--- src/rtl/lsu_pkg.sv ---
// Shared types and constants for the data_mem load/store unit.
package lsu_pkg;

  localparam int unsigned DATA_W     = 32;
  localparam int unsigned WORD_BYTES = 4;
  localparam int unsigned LANE_W     = $clog2(WORD_BYTES);

  typedef enum logic [1:0] {
    SZ_B   = 2'b00,
    SZ_H   = 2'b01,
    SZ_W   = 2'b10,
    SZ_BAD = 2'b11
  } lsu_size_e;

  typedef enum logic [1:0] {
    IDLE,
    ACCESS,
    WRITE,
    RESP
  } lsu_state_e;

endpackage

--- src/rtl/data_mem_lsu_if.sv ---
// Request/response channel between the datapath (master) and the LSU (slave).
interface data_mem_lsu_if;

  logic        req_valid;
  logic        req_ready;
  logic        req_write;
  logic [1:0]  req_size;
  logic        req_signed;
  logic [31:0] req_addr;
  logic [31:0] req_wdata;
  logic        rsp_valid;
  logic [31:0] rsp_rdata;
  logic        rsp_err;

  modport master (
    output req_valid, req_write, req_size, req_signed, req_addr, req_wdata,
    input  req_ready, rsp_valid, rsp_rdata, rsp_err
  );

  modport slave (
    input  req_valid, req_write, req_size, req_signed, req_addr, req_wdata,
    output req_ready, rsp_valid, rsp_rdata, rsp_err
  );

endinterface

--- src/rtl/lsu_lane.sv ---
// Byte-lane steering: sub-word store merge and load extract/extend.
module lsu_lane
  import lsu_pkg::*;
(
  input  logic [DATA_W-1:0] word,
  input  logic [DATA_W-1:0] wdata,
  input  lsu_size_e         size,
  input  logic [LANE_W-1:0] lane,
  input  logic              sign_ext,
  output logic [DATA_W-1:0] merged,
  output logic [DATA_W-1:0] rdata
);

  logic [7:0]  lane_b;
  logic [15:0] lane_h;

  // Replace the addressed lane(s) for stores; pick and extend them for loads.
  always_comb begin
    merged = word;
    rdata  = word;
    lane_b = word[{lane, 3'b000} +: 8];
    lane_h = word[{lane[1], 4'b0000} +: 16];
    case (size)
      SZ_B: begin
        merged[{lane, 3'b000} +: 8] = wdata[7:0];
        rdata = {{24{sign_ext & lane_b[7]}}, lane_b};
      end
      SZ_H: begin
        merged[{lane[1], 4'b0000} +: 16] = wdata[15:0];
        rdata = {{16{sign_ext & lane_h[15]}}, lane_h};
      end
      SZ_W: merged = wdata;
      default: rdata = '0;
    endcase
  end

endmodule

--- src/rtl/data_mem_lsu.sv ---
// Load/store initiator for data_mem: one request in flight, RMW for sub-word stores.
module data_mem_lsu
  import lsu_pkg::*;
#(
  parameter int unsigned ADDR_W = 6
) (
  input  logic               clk,
  input  logic               rst_n,
  data_mem_lsu_if.slave      bus,
  output logic               mem_wen,
  output logic [ADDR_W-1:0]  mem_addr,
  output logic [DATA_W-1:0]  mem_wdata,
  input  logic [DATA_W-1:0]  mem_rdata
);

  lsu_state_e        state_q, state_d;
  logic              ready_q, ready_d;
  logic              rsp_valid_q, rsp_valid_d;
  logic              rsp_err_q, rsp_err_d;
  logic [DATA_W-1:0] rsp_rdata_q, rsp_rdata_d;
  logic              wen_d;
  logic [ADDR_W-1:0] addr_d;
  logic [DATA_W-1:0] wdata_d;

  logic              write_q, write_d;
  lsu_size_e         size_q, size_d;
  logic              sign_q, sign_d;
  logic [LANE_W-1:0] lane_q, lane_d;
  logic [DATA_W-1:0] hold_q, hold_d;

  lsu_size_e         req_size;
  logic              req_err;
  logic [DATA_W-1:0] merged;
  logic [DATA_W-1:0] load_data;

  assign req_size      = lsu_size_e'(bus.req_size);
  assign bus.req_ready = ready_q;
  assign bus.rsp_valid = rsp_valid_q;
  assign bus.rsp_err   = rsp_err_q;
  assign bus.rsp_rdata = rsp_rdata_q;

  lsu_lane u_lane (
    .word     (mem_rdata),
    .wdata    (hold_q),
    .size     (size_q),
    .lane     (lane_q),
    .sign_ext (sign_q),
    .merged   (merged),
    .rdata    (load_data)
  );

  // Reject illegal size, misalignment and addresses beyond the top word.
  always_comb begin
    req_err = 1'b0;
    case (req_size)
      SZ_H:    req_err = bus.req_addr[0];
      SZ_W:    req_err = |bus.req_addr[1:0];
      SZ_BAD:  req_err = 1'b1;
      default: req_err = 1'b0;
    endcase
    if (|bus.req_addr[31:ADDR_W+2]) req_err = 1'b1;
  end

  // Next state and next values of every registered output.
  always_comb begin
    state_d     = state_q;
    ready_d     = 1'b0;
    rsp_valid_d = 1'b0;
    rsp_err_d   = 1'b0;
    rsp_rdata_d = '0;
    wen_d       = 1'b0;
    addr_d      = mem_addr;
    wdata_d     = mem_wdata;
    write_d     = write_q;
    size_d      = size_q;
    sign_d      = sign_q;
    lane_d      = lane_q;
    hold_d      = hold_q;
    case (state_q)
      IDLE: begin
        if (bus.req_valid && ready_q) begin
          if (req_err) begin
            state_d     = RESP;
            rsp_valid_d = 1'b1;
            rsp_err_d   = 1'b1;
          end else begin
            write_d = bus.req_write;
            size_d  = req_size;
            sign_d  = bus.req_signed;
            lane_d  = bus.req_addr[LANE_W-1:0];
            hold_d  = bus.req_wdata;
            addr_d  = bus.req_addr[ADDR_W+1:2];
            state_d = ACCESS;
            if (bus.req_write && (req_size == SZ_W)) begin
              wen_d   = 1'b1;
              wdata_d = bus.req_wdata;
            end
          end
        end
      end
      ACCESS: begin
        if (!write_q) begin
          rsp_rdata_d = load_data;
          rsp_valid_d = 1'b1;
          state_d     = RESP;
        end else if (size_q == SZ_W) begin
          rsp_valid_d = 1'b1;
          state_d     = RESP;
        end else begin
          wen_d   = 1'b1;
          wdata_d = merged;
          state_d = WRITE;
        end
      end
      WRITE: begin
        rsp_valid_d = 1'b1;
        state_d     = RESP;
      end
      RESP:    state_d = IDLE;
      default: state_d = IDLE;
    endcase
    ready_d = (state_d == IDLE);
  end

  // State, output and latched-request registers.
  always_ff @(posedge clk or negedge rst_n) begin
    if (!rst_n) begin
      state_q     <= IDLE;
      ready_q     <= 1'b0;
      rsp_valid_q <= 1'b0;
      rsp_err_q   <= 1'b0;
      rsp_rdata_q <= '0;
      mem_wen     <= 1'b0;
      mem_addr    <= '0;
      mem_wdata   <= '0;
      write_q     <= 1'b0;
      size_q      <= SZ_B;
      sign_q      <= 1'b0;
      lane_q      <= '0;
      hold_q      <= '0;
    end else begin
      state_q     <= state_d;
      ready_q     <= ready_d;
      rsp_valid_q <= rsp_valid_d;
      rsp_err_q   <= rsp_err_d;
      rsp_rdata_q <= rsp_rdata_d;
      mem_wen     <= wen_d;
      mem_addr    <= addr_d;
      mem_wdata   <= wdata_d;
      write_q     <= write_d;
      size_q      <= size_d;
      sign_q      <= sign_d;
      lane_q      <= lane_d;
      hold_q      <= hold_d;
    end
  end

endmodule
--- src/flat_wrapper.sv ---
// flat-port wrapper written by rule: the top's interface ports become plain ports
module data_mem_lsu_flat import lsu_pkg::*;
#(
  parameter int unsigned ADDR_W = 6
)
  (clk, rst_n, mem_wen, mem_addr, mem_wdata, mem_rdata, bus_req_valid, bus_req_write, bus_req_size, bus_req_signed, bus_req_addr, bus_req_wdata, bus_req_ready, bus_rsp_valid, bus_rsp_rdata, bus_rsp_err);
  data_mem_lsu_if bus_i ();
  input  logic clk;
  input  logic rst_n;
  output logic mem_wen;
  output logic [ADDR_W-1:0] mem_addr;
  output logic [DATA_W-1:0] mem_wdata;
  input  logic [DATA_W-1:0] mem_rdata;
  input wire logic [$bits(bus_i.req_valid)-1:0] bus_req_valid;
  input wire logic [$bits(bus_i.req_write)-1:0] bus_req_write;
  input wire logic [$bits(bus_i.req_size)-1:0] bus_req_size;
  input wire logic [$bits(bus_i.req_signed)-1:0] bus_req_signed;
  input wire logic [$bits(bus_i.req_addr)-1:0] bus_req_addr;
  input wire logic [$bits(bus_i.req_wdata)-1:0] bus_req_wdata;
  output wire logic [$bits(bus_i.req_ready)-1:0] bus_req_ready;
  output wire logic [$bits(bus_i.rsp_valid)-1:0] bus_rsp_valid;
  output wire logic [$bits(bus_i.rsp_rdata)-1:0] bus_rsp_rdata;
  output wire logic [$bits(bus_i.rsp_err)-1:0] bus_rsp_err;
  assign bus_i.req_valid = bus_req_valid;
  assign bus_i.req_write = bus_req_write;
  assign bus_i.req_size = bus_req_size;
  assign bus_i.req_signed = bus_req_signed;
  assign bus_i.req_addr = bus_req_addr;
  assign bus_i.req_wdata = bus_req_wdata;
  assign bus_req_ready = bus_i.req_ready;
  assign bus_rsp_valid = bus_i.rsp_valid;
  assign bus_rsp_rdata = bus_i.rsp_rdata;
  assign bus_rsp_err = bus_i.rsp_err;
  data_mem_lsu #(.ADDR_W(ADDR_W)) u_core (.clk(clk), .rst_n(rst_n), .bus(bus_i), .mem_wen(mem_wen), .mem_addr(mem_addr), .mem_wdata(mem_wdata), .mem_rdata(mem_rdata));
endmodule
--- config.mk ---
export PLATFORM = asap7
export DESIGN_NAME = data_mem_lsu_flat
export DESIGN_NICKNAME = d
export VERILOG_FILES = /design/src/rtl/lsu_pkg.sv /design/src/rtl/data_mem_lsu_if.sv /design/src/rtl/lsu_lane.sv /design/src/rtl/data_mem_lsu.sv /design/src/flat_wrapper.sv
export SDC_FILE = /design/constraint.sdc
export NUM_CORES = 1
export LEC_CHECK = 0
export ABC_AREA = 1
export BUFFER_PORTS_ARGS = -buffer_cell BUFx2_ASAP7_75t_R
export CAP_MARGIN = 25
export CORE_MARGIN = 3
export CORE_UTILIZATION = 55
export CORNER = TC
export DETAILED_ROUTE_END_ITERATION = 7
export GPL_TIMING_DRIVEN = 0
export PLACE_DENSITY_LB_ADDON = 0.1
export SYNTH_ARGS = -nofsm -noshare
export SYNTH_HDL_FRONTEND = slang
export SYNTH_SLANG_ARGS = --single-unit
--- constraint.sdc ---
# times in ps, capacitances in fF
create_clock -name clk -period 360 [get_ports clk]
set_clock_uncertainty 10 [all_clocks]
set_input_delay 54 -clock clk [delete_from_list [all_inputs] [get_ports clk]]
set_output_delay 54 -clock clk [all_outputs]
set_load 2 [all_outputs]
==> results.sh, run 1 <==
export IMPL_outcome="completed"
export IMPL_end_kind="flip-flop"
export IMPL_seq_area_frac_synth=0.393
export IMPL_yosys_warnings=1
export IMPL_syn_inst=698
export IMPL_fp_dieH_um=19.1
export IMPL_rsz0062_at_grt="false"
export IMPL_ys_seq_elements=98
export IMPL_place_gp_congestion=0.624
export IMPL_postRouteAntennaNets=0
export IMPL_htreeDepth=3
export IMPL_syn_to_final_growth_pct=26.2
export IMPL_async_flop_share=1.00
export IMPL_drv_cap=0
export IMPL_startpoint_type="flip-flop"
export IMPL_worstPathArrival_ps=363
export IMPL_p_leak_uw=0.0936
export IMPL_crit_chain="BUFx12f, INVx8, NOR2x2, INVx2, AND3x2, INVx2, OAI21x1, BUFx12f, NAND2x2, NAND2x2"
export IMPL_cts_sinks=98
export IMPL_cts_setup_buffers=0
export IMPL_synth_cell_types=36
export IMPL_p_per_area_mw_per_mm2=10100
export IMPL_dr_total_vias=7325
export IMPL_die_w_um=19.1
export IMPL_post_route_period_util=0.898
export IMPL_cts_tree="built"
export IMPL_cts_buffer_depth=2
export IMPL_crit_slowest_cell="DFFASRHQNx1"
export IMPL_routed_via_density=6.54
export IMPL_path_class="reg -> reg"
export IMPL_n_fill_cell=949
export IMPL_crit_buf_inv=5
export IMPL_cts_root_buf="BUFx4"
export IMPL_ys_top_cells_by_area="DFFASRHQNx1, NAND2x2, AOI21x1"
export IMPL_netlist_area_leader_share=0.393
export IMPL_grt_pass1_wl_um=3870
export IMPL_peakVddDrop_v=0.00424
export IMPL_totalWireLength_um=2640
export IMPL_core_region_area_um2=166
export IMPL_numCtsBuffers=9
export IMPL_worst_slew_pin_slew_ps=127
export IMPL_io_pin_count=177
export IMPL_die_area_um2=365
export IMPL_setup_viol_count_final=0
export IMPL_regToRegSetupSlack_ps=37
export IMPL_grtUsageTotal=0.0860
export IMPL_synth_area_um2=94.6
export IMPL_yosysTopAreaCell="DFFASRHQNx1"
export IMPL_synthFlopType="DFFASRHQNx1"
export IMPL_relSlewSlack=0.604
export IMPL_holdWs_ps=3.78
export IMPL_final_max_slew_viol_count=0
export IMPL_avgSynthCellArea_um2=0.136
export IMPL_clkTransAtPathRegs_ps=29
export IMPL_critPathTopFamily="buffers and inverters"
export IMPL_clock_latency_ps=68
export IMPL_dp_hpwl_um=2230
export IMPL_slowest_delay_ps=71
export IMPL_crit_fanout=10
export IMPL_drc_errors=0
export IMPL_tns_ps=0
export IMPL_antennaDiodeCount=0
export IMPL_hold_path_class="in -> reg"
export IMPL_hold_violations=0
export IMPL_grt_overflow=0
export IMPL_numPortBuffers=176
export IMPL_layout_drive_gt1_share=0.384
export IMPL_grt_pass1_vias=6706
export IMPL_rows=47
export IMPL_detail_route_wl_per_cell_um=2.36
export IMPL_grt_max_degree=37
export IMPL_critPathRequiredTime_ps=400
export IMPL_fmax_mhz=3090
export IMPL_firstDrtPassIters=4
export IMPL_drt_iter0_drc=198
export IMPL_start_util=0.571
export IMPL_fin_nets=1124
export IMPL_fin_crit_ps=323
[power breakdown]
group | switching [uW] | internal [uW]
combinational | 387 | 274
clock | 107 | 71.1
sequential | 20.2 | 346
[cell usage after synthesis, drive strengths merged (13+ instances only)]
cell,instances
AOI21,56
NAND2,130
DFFASRHQN,98
AND3,26
BUF,41
AO21,67
NOR2,65
AO22,13
OA21,20
OAI21,13
INV,114
AOI22,19
AND2,13
[state kept, by name, indices dropped and copies added, names as in the netlist]
name / cells
u_core.bus.rsp_rdata: 32
u_core.mem_wdata: 32
u_core.lane_q: 2
u_core.mem_wen: 1
u_core.state_q: 2
u_core.bus.req_ready: 1
u_core.sign_q: 1
u_core.bus.rsp_valid: 1
u_core.hold_q: 16
u_core.mem_addr: 6
u_core.write_q: 1
u_core.size_q: 2
u_core.bus.rsp_err: 1
[through the flow]
| stage | utilization | total power [uW] | instance area (um^2) | instances | setup slack, ps |
|---|---|---|---|---|---|
| final | 0.720 | 1210 | 119 | 1120 | 36.8 |
| after global routing | 0.720 | 1250 | 119 | 1120 | 30.5 |
| after CTS | 0.718 | 1210 | 119 | 1115 | 40.7 |
| after detailed placement | 0.694 | 1040 | 115 | 1067 | 35.3 |
| after global placement | 0.690 | 1030 | 114 | 1065 | 40.0 |
| after floorplan | - | 879 | 98.9 | 795 | 69.2 |
[final timing paths]
path	startpoint	endpoint	cells after the start
min in group asynchronous	rst_n	u_core.mem_wdata[20]$_DFFE_PN0P_	3
min	mem_rdata[28]	u_core.bus.rsp_rdata[12]$_DFF_PN0_	3
max in group asynchronous	rst_n	u_core.sign_q$_DFFE_PN0P_	4
min reg2reg	u_core.mem_wdata[31]$_DFFE_PN0P_	u_core.mem_wdata[31]$_DFFE_PN0P_	3
max reg2reg	u_core.size_q[0]$_DFFE_PN0P_	u_core.mem_wdata[17]$_DFFE_PN0P_	10
max	u_core.size_q[0]$_DFFE_PN0P_	u_core.mem_wdata[17]$_DFFE_PN0P_	10
[layout by cell type (no fill, tap or decap), drive strengths merged, types with 2 or more instances in the layout]
master	n
BUF	268
NAND2	130
INV	118
DFFASRHQN	98
TIEHI	98
AO21	67
NOR2	65
AOI21	56
AND3	26
OA21	20
AOI22	19
OAI21	13
AND2	13
AO22	13
OA22	8
OR3	3
AO32	2
AND4	2
[layer usage]
metal | vias up | GRT usage | wire, um
M1 | 2773 | - | -
M2 | 3876 | 0.180 | 854
M3 | 570 | 0.154 | 1150
M4 | 106 | 0.0520 | 441
M5 | 0 | 0.0389 | 190
M6 | 0 | 0 | 0
M7 | - | 0 | 0
[area by class of cell]
type | instances | area [um^2] | area share
buffer | 41 | 4.42 | 0.0370
clock buffer | 12 | 1.34 | 0.0112
clock inverter | 4 | 0.306 | 0.00256
inverter | 114 | 5.25 | 0.0439
multi-input combinational | 444 | 47.8 | 0.400
sequential | 98 | 37.1 | 0.311
tap | 94 | 2.74 | 0.0229
tie | 98 | 4.29 | 0.0359
timing repair buffer | 215 | 16.2 | 0.135
[worst min-delay path, cell delays in order]
cell and delay [ps]:
BUFx2 20, AOI22x1 13, AOI21x1 11
[kinds of logic (layout without fill, tap and decap cells)]
family | Yosys count | after routing | share of synthesized area
AO/OA/AOI/OAI | 202 | 202 | 0.237
AND/OR/NAND/NOR | 241 | 241 | 0.266
flip-flops | 98 | 98 | 0.393
XOR/XNOR | 1 | 1 | 0.00169
other | 1 | 98 | 0.000462
buffers and inverters | 155 | 386 | 0.102
[repair_timing]
action | CTS | global route
hold buffers | 32 | 5
gates resized for setup | 0 | 0
hold endpoints to repair | 62 | 8
endpoints found under the setup margin | 0 | 0
(Power assumes the default switching activity.)
==> inputs of run 2 (changes only) <==
Settings changed: CORE_ASPECT_RATIO from default to 1.2.
==> results.sh, run 2 (synthesis results as in run 1) <==
export IMPL_die_area_um2=366
export IMPL_final_core_util=0.718
export IMPL_io_pin_count=177
export IMPL_hold_path_class="in -> reg"
export IMPL_antennaDiodeCount=0
export IMPL_numPortBuffers=176
export IMPL_wl_m4_um=426
export IMPL_fp_dieH_um=20.4
export IMPL_crit_fanout=10
export IMPL_multi_input_area_um2=47.8
export IMPL_worstPathArrival_ps=368
export IMPL_grt_max_degree=47
export IMPL_dr_total_vias=7396
export IMPL_hold_violations=0
export IMPL_critPathRequiredTime_ps=401
export IMPL_core_region_area_um2=168
export IMPL_postRouteAntennaNets=0
export IMPL_hold_start="mem_rdata[29]"
export IMPL_worst_slew_pin_slew_ps=108
export IMPL_relSlewSlack=0.664
export IMPL_numCtsBuffers=9
export IMPL_final_cell_mix="BUFx2, INVx1, DFFASRHQNx1, TIEHIx1, NAND2x1"
export IMPL_wl_m3_um=1240
export IMPL_finalInstanceArea_um2=120
export IMPL_grt_pass1_vias=6927
export IMPL_grt_overflow=0
export IMPL_clkTransAtPathRegs_ps=27
export IMPL_routed_via_density=6.52
export IMPL_end_kind="flip-flop"
export IMPL_wl_m2_um=792
export IMPL_regArea_um2=37.1
export IMPL_drt_iter0_drc=168
export IMPL_final_common_cell="BUFx2"
export IMPL_drv_cap=0
export IMPL_outcome="completed"
export IMPL_firstDrtPassIters=4
export IMPL_final_max_slew_viol_count=0
export IMPL_grtUsageTotal=0.0891
export IMPL_n_fill_cell=944
export IMPL_layout_drive_gt1_share=0.387
export IMPL_dp_hpwl_um=2240
export IMPL_die_w_um=18.0
export IMPL_cts_tree="built"
export IMPL_startpoint_type="flip-flop"
export IMPL_cts_sinks=98
export IMPL_p_per_area_mw_per_mm2=10000
export IMPL_fin_crit_ps=327
export IMPL_cts_buffer_depth=2
export IMPL_totalWireLength_um=2690
export IMPL_crit_start="u_core.size_q[0]$_DFFE_PN0P_"
export IMPL_setup_viol_count_final=0
export IMPL_drc_errors=0
export IMPL_fmax_mhz=3060
export IMPL_place_gp_congestion=0.625
export IMPL_tns_ps=0
export IMPL_cts_resized=0
export IMPL_syn_to_final_growth_pct=27.1
export IMPL_clock_latency_ps=69
export IMPL_rows=52
export IMPL_grt_pass1_wl_um=4000
export IMPL_regToRegSetupSlack_ps=33
export IMPL_r2r_start="u_core.size_q[0]$_DFFE_PN0P_"
export IMPL_detail_route_wl_per_cell_um=2.37
export IMPL_rsz0062_at_grt="false"
export IMPL_htreeDepth=3
export IMPL_start_util=0.565
export IMPL_dpl_cell_area_um2=116
export IMPL_peakVddDrop_v=0.00312
export IMPL_cts_root_buf="BUFx4"
export IMPL_post_route_period_util=0.909
export IMPL_fin_nets=1130
export IMPL_path_class="reg -> reg"
export IMPL_holdWs_ps=3.90
export IMPL_p_leak_uw=0.0944
[run 2: changes by cell type in the layout (fill, tap and decap cells not counted), sizes merged]
| cell | before | now |
|---|---|---|
| BUF | 268 | 273 |
[run 2: final cells by class]
class / count / area share
plain buffers: 41 / 0.0367
clock buffers: 11 / 0.00994
repair buffers: 221 / 0.140
flip-flops and latches: 98 / 0.309
tie cells: 98 / 0.0356
multi-input cells: 444 / 0.397
well taps: 104 / 0.0252
clock inverters: 4 / 0.00267
inverters: 114 / 0.0436
[run 2: through the flow]
stage	cells	total power [uW]	worst slack (ps)
2_1_floorplan	795	879	69.2
3_3_place_gp	1075	1030	43.5
3_5_place_dp	1077	1040	39.7
5_1_grt	1135	1250	26.1
6_report	1135	1200	32.9
4_1_cts	1130	1210	38.3
[run 2: repair_timing]
action	4_1_cts	5_1_grt
setup buffers	0	0
hold buffers	38	5
endpoints found under the hold margin	43	5
[run 2: per-layer routing]
layer | vias to the layer above | share of wire | GRT usage
M1 | 2784 | - | -
M2 | 3914 | 0.29 | 0.166
M3 | 575 | 0.46 | 0.174
M4 | 123 | 0.16 | 0.0507
M5 | 0 | 0.085 | 0.0477
M6 | 0 | 0 | 0
M7 | - | 0 | 0
[run 2: worst max-delay path: stages, from the launching register on]
cell,delay [ps]
DFFASRHQNx1,71
BUFx12f,28
INVx8,11
NOR2x2,26
INVx2,13
AND3x2,33
INVx2,10
OAI21x1,28
BUFx12f,38
NAND2x2,15
NAND2x2,11
[run 2: worst paths after layout]
kind | cells past startpoint | endpoint
setup reg to reg | 10 | u_core.mem_wdata[10]$_DFFE_PN0P_
min in group asynchronous | 3 | u_core.mem_wdata[16]$_DFFE_PN0P_
max in group asynchronous | 3 | u_core.mem_wdata[29]$_DFFE_PN0P_
setup / recovery | 10 | u_core.mem_wdata[10]$_DFFE_PN0P_
hold / removal | 3 | u_core.bus.rsp_rdata[13]$_DFF_PN0_
hold reg to reg | 3 | u_core.mem_wdata[30]$_DFFE_PN0P_
[run 2: report_power, final]
group / internal [uW] / leakage (uW) / switching (uW)
clock: 64.5 / 0.00181 / 108
sequential: 346 / 0.0168 / 20.6
combinational: 276 / 0.0758 / 389
total: 686 / 0.0944 / 517
==> inputs of run 3 (changes only) <==
Settings changed: CELL_PAD_IN_SITES_DETAIL_PLACEMENT from default to 1, CELL_PAD_IN_SITES_GLOBAL_PLACEMENT from default to 2, CORE_UTILIZATION 55 to 36, CTS_BUF_LIST from default to BUFx8_ASAP7_75t_R.
Clock period 360 ps to 343 ps, I/O delays scaled along.
==> results.sh, run 3 (synthesis results as in run 1) <==
export IMPL_outcome="completed"
export IMPL_peakVddDrop_v=0.00276
export IMPL_p_per_area_mw_per_mm2=11000
export IMPL_clkTransAtPathRegs_ps=19
export IMPL_p_leak_uw=0.0929
export IMPL_use_m3=0.135
export IMPL_post_route_period_util=0.949
export IMPL_dp_hpwl_um=2550
export IMPL_end_kind="flip-flop"
export IMPL_postRouteAntennaNets=0
export IMPL_numPortBuffers=176
export IMPL_die_w_um=20.8
export IMPL_fin_cells=1121
export IMPL_r2r_cells=10
export IMPL_regArea_um2=37.1
export IMPL_rows=64
export IMPL_grt_max_degree=44
export IMPL_grt_busiest_layer="M2"
export IMPL_firstDrtPassIters=4
export IMPL_place_inst=1101
export IMPL_hold_path_class="in -> reg"
export IMPL_relSlewSlack=0.661
export IMPL_detail_route_wl_per_cell_um=2.69
export IMPL_cts_sinks=98
export IMPL_routed_via_density=6.29
export IMPL_multi_input_area_um2=47.8
export IMPL_use_m4=0.0432
export IMPL_n_fill_cell=1780
export IMPL_r2r_end="u_core.mem_wdata[21]$_DFFE_PN0P_"
export IMPL_cts_setup_buffers=0
export IMPL_io_pin_count=177
export IMPL_drv_cap=0
export IMPL_grtUsageTotal=0.0733
export IMPL_layout_drive_gt1_share=0.364
export IMPL_numCtsBuffers=9
export IMPL_path_class="reg -> reg"
export IMPL_syn_to_final_growth_pct=25.7
export IMPL_crit_fanout=10
export IMPL_fin_nets=1092
export IMPL_htreeDepth=3
export IMPL_setup_viol_count_final=0
export IMPL_cts_hold_buf=3
export IMPL_final_max_slew_viol_count=0
export IMPL_totalWireLength_um=3020
export IMPL_cts_buffer_depth=2
export IMPL_grt_pass1_wl_um=4350
export IMPL_startpoint_type="flip-flop"
export IMPL_drt_iter0_drc=73
export IMPL_start_util=0.371
export IMPL_clock_latency_ps=56
export IMPL_worst_slew_pin_slew_ps=108
export IMPL_critPathRequiredTime_ps=371
export IMPL_fmax_mhz=3070
export IMPL_globalRoutem2Util=0.146
export IMPL_rsz0062_at_grt="false"
export IMPL_place_gp_congestion=0.560
export IMPL_hold_violations=0
export IMPL_r2r_start="u_core.size_q[0]$_DFFE_PN0P_"
export IMPL_fin_crit_ps=325
export IMPL_antennaDiodeCount=0
export IMPL_final_common_cell="BUFx2"
export IMPL_cts_root_buf="BUFx8"
export IMPL_worstPathArrival_ps=353
export IMPL_tns_ps=0
export IMPL_die_area_um2=494
export IMPL_final_core_util=0.467
export IMPL_holdPathStages=2
export IMPL_cts_tree="built"
export IMPL_holdWs_ps=3.71
export IMPL_drc_errors=0
export IMPL_grt_overflow=0
export IMPL_hold_path_end="u_core.mem_addr[4]$_DFFE_PN0P_"
export IMPL_core_region_area_um2=255
export IMPL_grt_pass1_vias=6824
export IMPL_fp_dieH_um=23.8
export IMPL_cts_resized=0
export IMPL_final_cell_mix="BUFx2, INVx1, DFFASRHQNx1, TIEHIx1, NAND2x1"
export IMPL_hold_start="bus_req_addr[6]"
export IMPL_regToRegSetupSlack_ps=18
export IMPL_dr_total_vias=7049
[run 3: worst max-delay path, cell delays in order (launching register included)]
cell and delay (ps):
DFFASRHQNx1 69, BUFx12f 28, INVx8 11, NOR2x2 27, INVx2 13, AND3x2 33, INVx2 9, OAI21x1 28
BUFx12f 38, NAND2x2 15, NAND2x2 11
[run 3: metal layers]
| metal | wire [um] | share of wire |
|---|---|---|
| M2 | 1100 | 0.36 |
| M3 | 1330 | 0.44 |
| M4 | 358 | 0.12 |
| M5 | 235 | 0.078 |
| M6 | 0 | 0 |
| M7 | 0 | 0 |
[run 3: layout make-up]
cell class	instances	area share
Multi-Input combinational cell	444	0.402
Sequential cell	98	0.312
Timing Repair Buffer	183	0.118
Inverter	114	0.0441
Buffer	41	0.0371
Tie cell	98	0.0360
Tap cell	128	0.0314
Clock buffer	11	0.0162
Clock inverter	4	0.00270
[run 3: worst max-delay path by stage]
| stage | slack [ps] | cells past startpoint | to | start |
|---|---|---|---|---|
| 2_1_floorplan | 52 | 10 | u_core.mem_wdata[0]$_DFFE_PN0P_ | u_core.size_q[0]$_DFFE_PN0P_ |
| 3_3_place_gp | 24 | 10 | u_core.mem_wdata[16]$_DFFE_PN0P_ | u_core.size_q[0]$_DFFE_PN0P_ |
| 3_5_place_dp | 21 | 10 | u_core.mem_wdata[16]$_DFFE_PN0P_ | u_core.size_q[0]$_DFFE_PN0P_ |
| 4_1_cts | 18 | 10 | u_core.mem_wdata[18]$_DFFE_PN0P_ | u_core.size_q[0]$_DFFE_PN0P_ |
| 5_1_grt | 8 | 10 | u_core.mem_wdata[21]$_DFFE_PN0P_ | u_core.size_q[0]$_DFFE_PN0P_ |
| 6_report | 18 | 10 | u_core.mem_wdata[21]$_DFFE_PN0P_ | u_core.size_q[0]$_DFFE_PN0P_ |
[run 3: per-stage QoR]
step	cell area, um^2	worst slack (ps)	total power [uW]
floorplan	98.9	52.2	922
global placement	115	23.9	1090
detailed placement	116	20.7	1100
CTS	119	18.5	1330
global route	119	8.33	1370
finish	119	17.6	1310
[run 3: report_power, final]
part           leakage, uW  internal, uW  total [uW]  switching (uW)
combinational       0.0731           284         692             408
sequential          0.0168           365         386            21.0
clock              0.00298           114         232             118
total               0.0929           763        1310             548
